`src/rtl/alu_seq.sv`:
```
// -----------------------------------------------------------------------------
// alu_seq -- nibble-serial ALU sequencer for the Z80 core.
//
// An accepted request latches op/op1/op2/cf_in, runs the low nibble then the
// high nibble through one shared 4-bit datapath, and chains carry, zero and
// parity between the two passes. The 8-bit result and a Z80 flag byte
// {S,Z,Y,H,X,PV,N,C} update on the HIGH->DONE edge, and done pulses for one
// cycle. One operation completes every 3 cycles when requests are chained
// back to back.
//
// Ports:
//   clk         core clock, rising edge
//   nreset      asynchronous active-low reset
//   start       request strobe, sampled only in IDLE or DONE
//   op[2:0]     0 ADD, 1 ADC, 2 SUB, 3 SBC, 4 AND, 5 XOR, 6 OR, 7 CP
//   op1[7:0]    first operand (accumulator)
//   op2[7:0]    second operand
//   cf_in       carry flag in, used by ADC and SBC only
//   busy        high in LOW and HIGH
//   done        one-cycle pulse, result and flags valid
//   result[7:0] operation result, held until the next completed operation
//   flags[7:0]  {S,Z,Y,H,X,PV,N,C}
//   alu_op_low  high in LOW (nibble phase indicator)
//
// Configuration macro: ALU_SEQ_XY_EN -- when defined, Y/X copy bits 5/3 of
// the result (of op2 for CP); when undefined they read as 0.
// -----------------------------------------------------------------------------
module alu_seq (
    input  logic       clk,
    input  logic       nreset,
    input  logic       start,
    input  logic [2:0] op,
    input  logic [7:0] op1,
    input  logic [7:0] op2,
    input  logic       cf_in,
    output logic       busy,
    output logic       done,
    output logic [7:0] result,
    output logic [7:0] flags,
    output logic       alu_op_low
);

    typedef enum logic [1:0] {S_IDLE, S_LOW, S_HIGH, S_DONE} state_t;
    typedef enum logic [2:0] {
        OP_ADD, OP_ADC, OP_SUB, OP_SBC, OP_AND, OP_XOR, OP_OR, OP_CP
    } op_t;

    state_t     r_state, w_next_state;
    op_t        r_op;
    logic [7:0] r_a, r_b;
    logic       r_cf;
    logic [3:0] r_lo_res;
    logic       r_c_mid;     // raw adder carry out of the low nibble
    logic       r_lo_zero;
    logic       r_lo_even;   // 1 = low nibble has even parity
    logic [7:0] r_result, r_flags;

    // Operation class decode
    logic w_is_sub, w_is_logic, w_use_cf;
    assign w_is_sub   = (r_op == OP_SUB) || (r_op == OP_SBC) || (r_op == OP_CP);
    assign w_is_logic = (r_op == OP_AND) || (r_op == OP_XOR) || (r_op == OP_OR);
    assign w_use_cf   = (r_op == OP_ADC) || (r_op == OP_SBC);

    // Shared nibble datapath. Subtraction is a + ~b + ~cin, so the adder
    // carry-in is inverted for the subtract class and the raw carry chains
    // straight into the high nibble; borrow is recovered only for H and C.
    logic       w_in_high;
    logic [3:0] w_nib_a, w_nib_b, w_nib_res;
    logic       w_cin_low, w_nib_cin;
    logic [4:0] w_sum;

    assign w_in_high = (r_state == S_HIGH);
    assign w_nib_a   = w_in_high ? r_a[7:4] : r_a[3:0];
    assign w_nib_b   = w_in_high ? r_b[7:4] : r_b[3:0];
    assign w_cin_low = (w_use_cf & r_cf) ^ w_is_sub;
    assign w_nib_cin = w_in_high ? r_c_mid : w_cin_low;
    assign w_sum     = {1'b0, w_nib_a} + {1'b0, w_nib_b ^ {4{w_is_sub}}}
                     + {4'b0000, w_nib_cin};

    always_comb begin
        case (r_op)
            OP_AND:  w_nib_res = w_nib_a & w_nib_b;
            OP_XOR:  w_nib_res = w_nib_a ^ w_nib_b;
            OP_OR:   w_nib_res = w_nib_a | w_nib_b;
            default: w_nib_res = w_sum[3:0];
        endcase
    end

    // Full-width result and flags, meaningful during HIGH only
    logic [7:0] w_r, w_flags, w_xy_src;
    logic       w_zero, w_even, w_ovf, w_h, w_c;

    assign w_r    = {w_nib_res, r_lo_res};
    assign w_zero = r_lo_zero & (w_nib_res == 4'h0);
    // Whole byte is even iff both nibbles share the same parity
    assign w_even = ~(r_lo_even ^ (~^w_nib_res));
    // Operand b as actually seen by the adder decides the overflow sign rule
    assign w_ovf  = (r_a[7] == (r_b[7] ^ w_is_sub)) && (w_r[7] != r_a[7]);
    assign w_h    = (r_op == OP_AND) ? 1'b1 :
                    w_is_logic       ? 1'b0 : (r_c_mid ^ w_is_sub);
    assign w_c    = w_is_logic ? 1'b0 : (w_sum[4] ^ w_is_sub);
    assign w_xy_src = (r_op == OP_CP) ? r_b : w_r;

    always_comb begin
        w_flags    = 8'h00;
        w_flags[7] = w_r[7];
        w_flags[6] = w_zero;
        w_flags[4] = w_h;
        w_flags[2] = w_is_logic ? w_even : w_ovf;
        w_flags[1] = w_is_sub;
        w_flags[0] = w_c;
`ifdef ALU_SEQ_XY_EN
        w_flags[5] = w_xy_src[5];
        w_flags[3] = w_xy_src[3];
`else
        // Undocumented bits read as 0; keep the source net referenced
        w_flags[5] = 1'b0 & w_xy_src[5];
        w_flags[3] = 1'b0 & w_xy_src[3];
`endif
    end

    // Next state and decoded outputs
    // NOTE: every output of this block gets a default first so no path
    // leaves a value unassigned, which would otherwise infer a latch.
    always_comb begin
        w_next_state = r_state;
        busy         = 1'b0;
        done         = 1'b0;
        alu_op_low   = 1'b0;
        case (r_state)
            S_IDLE: if (start) w_next_state = S_LOW;
            S_LOW: begin
                busy         = 1'b1;
                alu_op_low   = 1'b1;
                w_next_state = S_HIGH;
            end
            S_HIGH: begin
                busy         = 1'b1;
                w_next_state = S_DONE;
            end
            S_DONE: begin
                done         = 1'b1;
                w_next_state = start ? S_LOW : S_IDLE;
            end
            default: w_next_state = S_IDLE;
        endcase
    end

    // NOTE: sequential state uses non-blocking assignments so every register
    // samples pre-edge values regardless of statement order.
    always_ff @(posedge clk or negedge nreset) begin
        if (!nreset) begin
            r_state   <= S_IDLE;
            r_op      <= OP_ADD;
            r_a       <= 8'h00;
            r_b       <= 8'h00;
            r_cf      <= 1'b0;
            r_lo_res  <= 4'h0;
            r_c_mid   <= 1'b0;
            r_lo_zero <= 1'b0;
            r_lo_even <= 1'b0;
            r_result  <= 8'h00;
            r_flags   <= 8'h00;
        end else begin
            r_state <= w_next_state;
            case (r_state)
                S_IDLE, S_DONE: if (start) begin
                    r_op <= op_t'(op);
                    r_a  <= op1;
                    r_b  <= op2;
                    r_cf <= cf_in;
                end
                S_LOW: begin
                    r_lo_res  <= w_nib_res;
                    r_c_mid   <= w_sum[4];
                    r_lo_zero <= (w_nib_res == 4'h0);
                    r_lo_even <= ~^w_nib_res;
                end
                S_HIGH: begin
                    // CP reports flags of op1-op2 but leaves the operand intact
                    r_result <= (r_op == OP_CP) ? r_a : w_r;
                    r_flags  <= w_flags;
                end
                default: ;
            endcase
        end
    end

    assign result = r_result;
    assign flags  = r_flags;

endmodule

```
`config.mk`:
```
export PLATFORM = ihp-sg13g2
export DESIGN_NAME = alu_seq
export DESIGN_NICKNAME = d
export VERILOG_FILES = /design/src/rtl/alu_seq.sv
export SDC_FILE = /design/constraint.sdc
export NUM_CORES = 1
export LEC_CHECK = 0
export ABC_AREA = 1
export BUFFER_PORTS_ARGS = -buffer_cell sg13g2_buf_2
export CORE_ASPECT_RATIO = 0.8
export CORE_MARGIN = 18
export CORE_UTILIZATION = 45
export CTS_BUF_LIST = sg13g2_buf_2 sg13g2_buf_4 sg13g2_buf_8
export CTS_CLUSTER_DIAMETER = 50
export DETAILED_ROUTE_END_ITERATION = 8
export PLACE_DENSITY_LB_ADDON = 0.1
export RECOVER_POWER = 50
export SLEW_MARGIN = 15
export SYNTH_ARGS = -nofsm -noshare
export SYNTH_HDL_FRONTEND = slang
export SYNTH_SLANG_ARGS = --single-unit
```
`constraint.sdc`:
```
create_clock -name clk -period 2.1 [get_ports clk]
set_input_delay 0.42 -clock clk [delete_from_list [all_inputs] [get_ports clk]]
set_output_delay 0.42 -clock clk [all_outputs]
set_load 0.005 [all_outputs]
```
==> results of run 1 <==
## critical path: cells and delay by family (launching register included)
kind | cells | cell delay, ns
flops | 1 | 0.21
compound gates | 2 | 0.23
buf+inv | 2 | 0.27
simple gates | 17 | 1.04
## per-stage QoR
step	std cells	utilization	instance area (µm²)	setup slack (ns)
2_1_floorplan	287	-	4230	0.509
3_3_place_gp	339	0.520	4670	0.259
3_5_place_dp	339	0.520	4670	0.208
4_1_cts	353	0.538	4830	0.185
5_1_grt	357	0.540	4850	-0.00935
6_report	357	0.540	4850	0.246
## cell usage in the layout, fill, tap and decap left out
cell	count
sg13g2_a21o_1	1
sg13g2_a21oi_1	31
sg13g2_a21oi_2	1
sg13g2_a22oi_1	10
sg13g2_buf_1	36
sg13g2_buf_2	31
sg13g2_buf_4	9
sg13g2_dfrbpq_1	42
sg13g2_dfrbpq_2	1
sg13g2_inv_1	41
sg13g2_inv_2	2
sg13g2_inv_4	1
sg13g2_mux2_1	11
sg13g2_nand2_1	38
sg13g2_nand2_2	9
sg13g2_nand2b_1	3
sg13g2_nand2b_2	1
sg13g2_nand3_1	13
sg13g2_nor2_1	33
sg13g2_nor2b_1	4
sg13g2_nor3_1	2
sg13g2_o21ai_1	26
sg13g2_or2_1	1
sg13g2_tielo	2
sg13g2_xnor2_1	7
sg13g2_xor2_1	1
## layout make-up
cell class	instances	share of cell area
Tie cell	2	0.00299
Sequential cell	43	0.435
Multi-Input combinational cell	192	0.372
Inverter	39	0.0456
Timing Repair Buffer	67	0.112
Clock buffer	9	0.0269
Clock inverter	5	0.00561
## synthesized netlist by cell type
cell type,number
sg13g2_a22oi_1,10
sg13g2_or2_1,1
sg13g2_inv_2,1
sg13g2_nor3_1,2
sg13g2_nor2b_1,4
sg13g2_a21o_1,1
sg13g2_nand2_1,38
sg13g2_nand2b_2,1
sg13g2_inv_4,1
sg13g2_tielo,1
sg13g2_xor2_1,1
sg13g2_nand2_2,9
sg13g2_inv_1,37
sg13g2_dfrbpq_1,43
sg13g2_buf_4,1
sg13g2_xnor2_1,7
sg13g2_a21oi_2,1
sg13g2_nand2b_1,3
sg13g2_o21ai_1,26
sg13g2_buf_1,9
sg13g2_mux2_1,11
sg13g2_buf_2,1
sg13g2_nor2_1,33
sg13g2_a21oi_1,31
sg13g2_nand3_1,13
## sequential cells by signal, indices dropped and copies added, names as in the netlist
register	count
flags	6
r_a	8
r_b	8
r_c_mid	1
r_cf	1
r_lo_even	1
r_lo_res	4
r_lo_zero	1
r_op	3
r_state	2
result	8
## cells by family after synthesis
logic type,synth area share
other cells,0.00172
xor+xnor,0.0275
compound gates,0.154
simple gates,0.198
buf+inv,0.0730
flops,0.498
mux,0.0472
## how the worst max path moves through the flow
stage / startpoint / endpoint / slack, ns / depth (start not counted)
2_1_floorplan: r_op[0] / flags[2] / 0.51 / 22
5_1_grt: r_state[1] / flags[2] / -0.009 / 21
6_report: r_state[1] / flags[2] / 0.25 / 21
3_3_place_gp: r_op[1] / flags[2] / 0.26 / 21
3_5_place_dp: r_op[1] / flags[2] / 0.21 / 21
4_1_cts: r_op[1] / flags[2] / 0.19 / 21
## metal layers
metal | up-vias | global-route usage
Metal3 | 10 | 0.109
Metal5 | - | 0
Metal1 | 1101 | -
Metal2 | 881 | 0.153
Metal4 | 0 | 0
## what timing repair did
action,CTS,global route
resized for setup,0,2
setup endpoints to repair,0,4
setup buffers,0,4
==> reports/summary.md, run 1 <==
The final setup violation count is 0. The register-to-register setup slack was 0.25 ns; the sink count of the clock tree was 43. The tools report the source of the worst hold timing path as r_b[2].

The area of combinational cells with multiple inputs came out at 0.00181 mm². The clock root buffer master was sg13g2_buf_4. TritonCTS built the clock tree. The area fraction of the dominant cell type after synthesis was 0.498. The total area inside the core boundary comes to 0.00898 mm².

Counting cells, the worst reg-to-reg path comes to 21. The die outline height came out at 123 µm. After detailed routing, the number of vias per cell comes to 5.58. Data on the critical path arrives at its endpoint at 1.98 ns.

The path with the worst hold slack has its endpoint at r_b[2]. For the relative max-transition margin, the log shows 0.798. Wire segments on Metal4 add up to 52 µm in the final route.

The path class of the tightest hold or removal check is flip-flop to flip-flop. The number of buffers inserted by port buffering works out to 39. The post-synthesis instance area was 0.00423 mm². For the number of core rows, the log shows 22. Sorting the synthesized cells by area gives the leading types as sg13g2_dfrbpq_1 50%, sg13g2_a21oi_1 6.7%, sg13g2_nand2_1 6.5%, sg13g2_nor2_1 5.7%, sg13g2_o21ai_1 5.6%. For the final database, setup skew stands at 0.00448 ns. The logs give 0.471 for the starting density of the core and 0 ns for the setup TNS. Counting instances, the worst hold path has a depth of 2. The tools report the maximum number of pins on one net before global-route repair as 9. The number of nets in the layout was 377; the number of antenna violations at the first check in global routing was 0. The type of element launching the critical path is a flip-flop.

The number of antenna diodes in the final layout is 0. Number of ports placed on the die boundary: 42. The number of distinct library cell variants in the gate-level netlist after synthesis was 25; the area of the die was 0.0177 mm². Max-cap violations in this run came to 0. The fraction of final layout cells sized beyond drive strength 1 is 0.154, and the residual antenna-violating net count after detailed routing is 0. The logs give 0 for the number of pins with negative max-slew slack in the final report and 0.00211 mm² for the sequential cell area in the final layout. The DRC marker count from the first detailed-route iteration is 84, and the synthesized netlist cell count is 286. After global routing the overflow that remains totals 0. The deepest level of the CTS H-tree is 3. The total CTS buffers is 9, and the total number of tap cells is 0. Routed wirelength normalized by instance count: 21.9 µm. The growth of design area from synthesis to finish is 14.7%.

Worst setup path category: flip-flop to flip-flop. The Metal3 wire length is 3860 µm, and the first-pass iteration count of the detailed router is 4. The horizontal die dimension is 144 µm, and the biggest cell delay along the critical path is 0.21 ns.

The tightest hold path in the finished design has a slack of 0.295 ns. In the final routing, the length of wire on Metal2 measures 3910 µm. Cell with the most instances on the worst path: sg13g2_nand2_2.

At the pin with the least slew margin, the transition time is 0.506 ns. The number of warnings issued by yosys is 1, and the detailed placer's ending HPWL is 6230 µm. The largest area contributor in the synthesized netlist is sg13g2_dfrbpq_1. Signal routing reaches up to Metal4.

The global-route total usage across every layer was 0.0642. STA puts the critical path data required time at 2.22 ns. The max-fanout violation count is 0, and the final period utilization is 0.883.

For the total wire length, the log shows 7830 µm. The total of flip-flops plus latches after synthesis was 43. Startpoint of the worst-slack reg-to-reg timing path: r_state[1]. Subtracting the final worst setup slack from the clock period gives 1.85 ns.

The critical path goes through nand2_2, buf_1, o21ai_1, buf_1, nand2_1, o21ai_1, nand2_2, nand2_2, nand2_2, nand2_2, nand2_2, nand3_1, nand2_2, nand2_2, nand2_1, nand2_1, nand2_2, nand2b_2, nand3_1, nand2_1, nand2_1. The cell at the slowest stage of the critical path is sg13g2_dfrbpq_1. After detailed routing, the number of remaining DRC violations is 0. In this run the critical register-to-register path is captured at flags[2].

Fill cells in the final layout number 516. The detailed router placed 1,992 vias in this run. The later pin in the worst-skew pair is clocked with a latency of 0.23 ns. The run finished with clean final reports.

The average instance in the mapped netlist occupies 14.8 µm². The endpoint kind of the worst setup timing path is a flip-flop. The maximum operating frequency was 539 MHz.

For the wire length of the first global-routing pass, the log shows 12,800 µm. The number of global-route vias before repair was 2,120; the biggest fanout along the worst timing path was 7. The clock passes through at most 2 buffers.

After clock tree synthesis, the clock-pin slew on the worst setup and hold paths is 0.05 ns. In this run, post-CTS hold repair placed 0 buffers. The proportion of synthesized chip area in sequential cells is 0.498.

The count of final hold-check violations is 0. The congestion estimate from routability-driven global placement came to 0.474.
Power of run 1 is left out: the tool's default activity adds up to more than one toggle a clock period on the data nets, which glitch-free logic cannot reach.
==> run 2: changes to the inputs <==
--- a/config.mk
+++ b/config.mk
@@ -13,6 +13,7 @@
 export CTS_BUF_LIST = sg13g2_buf_2 sg13g2_buf_4 sg13g2_buf_8
 export CTS_CLUSTER_DIAMETER = 50
 export DETAILED_ROUTE_END_ITERATION = 8
+export MAX_ROUTING_LAYER = Metal4
 export PLACE_DENSITY_LB_ADDON = 0.1
 export RECOVER_POWER = 50
 export SLEW_MARGIN = 15
==> run 2 against run 1 <==
Utilization is the same; critical path depth is the same; die area is the same; register-to-register slack is essentially flat; critical path type unchanged; count of clock-buffer cells in the layout is the same; via count shrank 0.15%; sequential cell count is the same; clock skew is essentially flat; critical endpoint unchanged; worst hold slack gained 0.0023 ns; routed wire length grew 0.26%; cell count is the same.
==> reports/summary.md, run 2 (same netlist as run 1, synthesis figures left out) <==
The number of ports placed on the die boundary is 42. The run gives 0 as the number of antenna violations at the first check in global routing. The floorplan step defined a die boundary enclosing 0.0177 mm².

For the global placement routability congestion, the log shows 0.586. The run gives 4 as the first-pass iteration count of the detailed router. The slowest stage of the critical path belongs to the cell sg13g2_dfrbpq_1. The total overflow reported by the global router came out at 0.

Setup slack on the worst reg-to-reg path comes out at 0.25 ns. The endpoint kind of the worst setup timing path was a flip-flop. The H-tree was split into 3 levels.

In this run the core area contains 22 standard-cell rows. The floorplan step set the die height to 123 µm. The fraction of final layout cells sized beyond drive strength 1 works out to 0.154.

Number of vias after detailed routing: 1,989. The routed design has 7850 µm of wire. The final period utilization works out to 0.879. The tools report the capturing point of the worst reg2reg path as flags[2]. The relative max-transition margin is 0.796.

Startpoint of the most critical setup path: r_state[1]. The first global-routing pass estimated 12,800 µm of wire. At the worst endpoint, the arrival time is 1.97 ns. The tree is rooted in a sg13g2_buf_4.

The starting density of the core was 0.471; the number of nets in the layout was 377. The global routing usage on Metal2 came out at 0.158. The tools report the clock skew after layout as 0.00496 ns.

End point of the critical path: flags[2]. In this design, the stage delay of the slowest critical-path cell is 0.21 ns. The routed wirelength normalized by instance count works out to 22.0 µm. Transition time at the pin with the least slew margin: 0.510 ns. Counting stages on the worst path, the most repeated cell is sg13g2_nand2_2.

Setup violations remaining at the end of the flow were counted as 0. The number of pins with negative max-slew slack in the final report was 0; the count of max-cap constraint violations was 0. Broken down by cell family, the worst path's largest delay share belongs to simple AND/OR/NAND/NOR gates. After clock tree synthesis, the clock-pin slew on the worst setup and hold paths is 0.05 ns.

In this run, placement finished with an instance count of 339. The detailed placer's ending HPWL came out at 6230 µm. The first routing iteration left 101 violations. Fraction of Metal4 tracks used by global routing: 0. Leaving out fill and tap cells, the most frequent cells in the layout are 42 x sg13g2_dfrbpq_1, 41 x sg13g2_inv_1, 38 x sg13g2_nand2_1, 36 x sg13g2_buf_1, 33 x sg13g2_nor2_1. Number of buffers inserted by port buffering: 39. The layer carrying the most global-route usage is Metal2. The clock net in this run drives a total of 43 sinks.

The growth of design area from synthesis to finish works out to 14.7%. The tools report the final non-filler cell total as 357. The minimum period implied by the final worst setup slack works out to 1.85 ns.

For the maximum number of pins on one net before global-route repair, the log shows 9. In the routed layout, each cell is associated on average with a via count of 5.57. The worst setup path category is flip-flop to flip-flop.

The global-route total usage across every layer was 0.0899. For the source-to-sink clock delay at the later pin of the worst-skew pair, the log shows 0.24 ns. TritonCTS built the clock tree. The region available for standard cell placement spans 0.00898 mm². For the count of final hold-check violations, the log shows 0.

Most common cell after layout, fill and taps aside: sg13g2_dfrbpq_1. Measured along the x axis, the die boundary spans 144 µm. The signal on the critical path passes through nand2_2, buf_1, o21ai_1, buf_1, nand2_1, o21ai_1, nand2_2, nand2_2, nand2_2, nand2_2, nand2_2, nand3_1, nand2_2, nand2_2, nand2_1, nand2_1, nand2_2, nand2b_2, nand3_1, nand2_1, nand2_1. Registers take 0.00211 mm². The multi-input combinational cells in the finished layout cover a total of 0.00181 mm². 0 antenna diodes ended up in the layout. The number of clock buffers added by TritonCTS is 9.

The logs give 0.107 for the routing usage on Metal3 and 542 MHz for the maximum operating frequency. For the worst flop-to-flop path, the logic depth is 21. The flow ran to the end, and the final reports show no timing, DRC or antenna violations.

The required time reported for the critical path endpoint was 2.22 ns. The post-detailed-placement cell area is 0.00467 mm². The worst hold path belongs to the class flip-flop to flip-flop.

The max-fanout violation count was 0; the biggest fanout along the worst timing path was 7. The worst setup path is launched from a flip-flop. The buffer and inverter count on the worst path works out to 2. In this run the most critical hold path is launched from r_b[2].

The clock passes through at most 2 buffers. Once layout is done, the placed cells without fillers occupy 0.00485 mm². Total number of tap cells: 0.

For this run, design rule violations remaining after detail routing come to 0. In this run the critical register-to-register path is launched from r_state[1]. Layout filler cell count: 516.

In this run the number of cells on the critical path is 21. For the number of global-route vias before repair, the log shows 2,137. The residual antenna-violating net count after detailed routing is 0.
==> run 2: cell counts in the layout (fill, tap and decap cells not counted) <==
No cell type changed its count.
==> run 2: final cells by class <==
type | count | area share
tie | 2 | 0.00299
clock buffer | 9 | 0.0269
inverter | 39 | 0.0456
multi-input combinational | 192 | 0.372
sequential | 43 | 0.435
timing repair buffer | 67 | 0.112
clock inverter | 5 | 0.00561
==> run 2: how the worst min path moves through the flow <==
stage / slack (ns) / end / depth (start not counted)
2_1_floorplan: 0.27 / r_b[1] / 2
3_3_place_gp: 0.28 / flags[6] / 2
3_5_place_dp: 0.28 / r_b[1] / 2
4_1_cts: 0.30 / r_b[1] / 2
5_1_grt: 0.31 / r_b[2] / 2
6_report: 0.30 / r_b[2] / 2
==> run 2: timing repair <==
| action | in CTS | in global routing |
|---|---|---|
| hold endpoints to repair | 0 | 0 |
| gates resized for setup | 0 | 2 |
| endpoints found under the setup margin | 0 | 4 |
| setup buffers | 0 | 4 |
| hold buffers | 0 | 0 |
==> run 2: per-layer routing <==
layer / wire length, µm / up-vias
Metal1: - / 1098
Metal2: 4020 / 884
Metal3: 3810 / 7
Metal4: 18 / 0
Metal5: 0 / -
==> run 2: through the flow <==
stage / util / hold WS [ns] / worst slack [ns] / setup TNS, ns
floorplan: - / 0.269 / 0.509 / 0
global placement: 0.520 / 0.282 / 0.259 / 0
detailed placement: 0.520 / 0.284 / 0.208 / 0
CTS: 0.538 / 0.297 / 0.185 / 0
global route: 0.540 / 0.309 / -0.00919 / -0.00919
finish: 0.540 / 0.297 / 0.254 / 0
==> run 2: worst reg2reg max path: cells and delay by family (launching register included) <==
family	cells	stage delay [ns]
AO/OA/AOI/OAI	2	0.23
flip-flops	1	0.21
buffers and inverters	2	0.26
AND/OR/NAND/NOR	17	1.03
Power of run 2 is left out for the same reason.
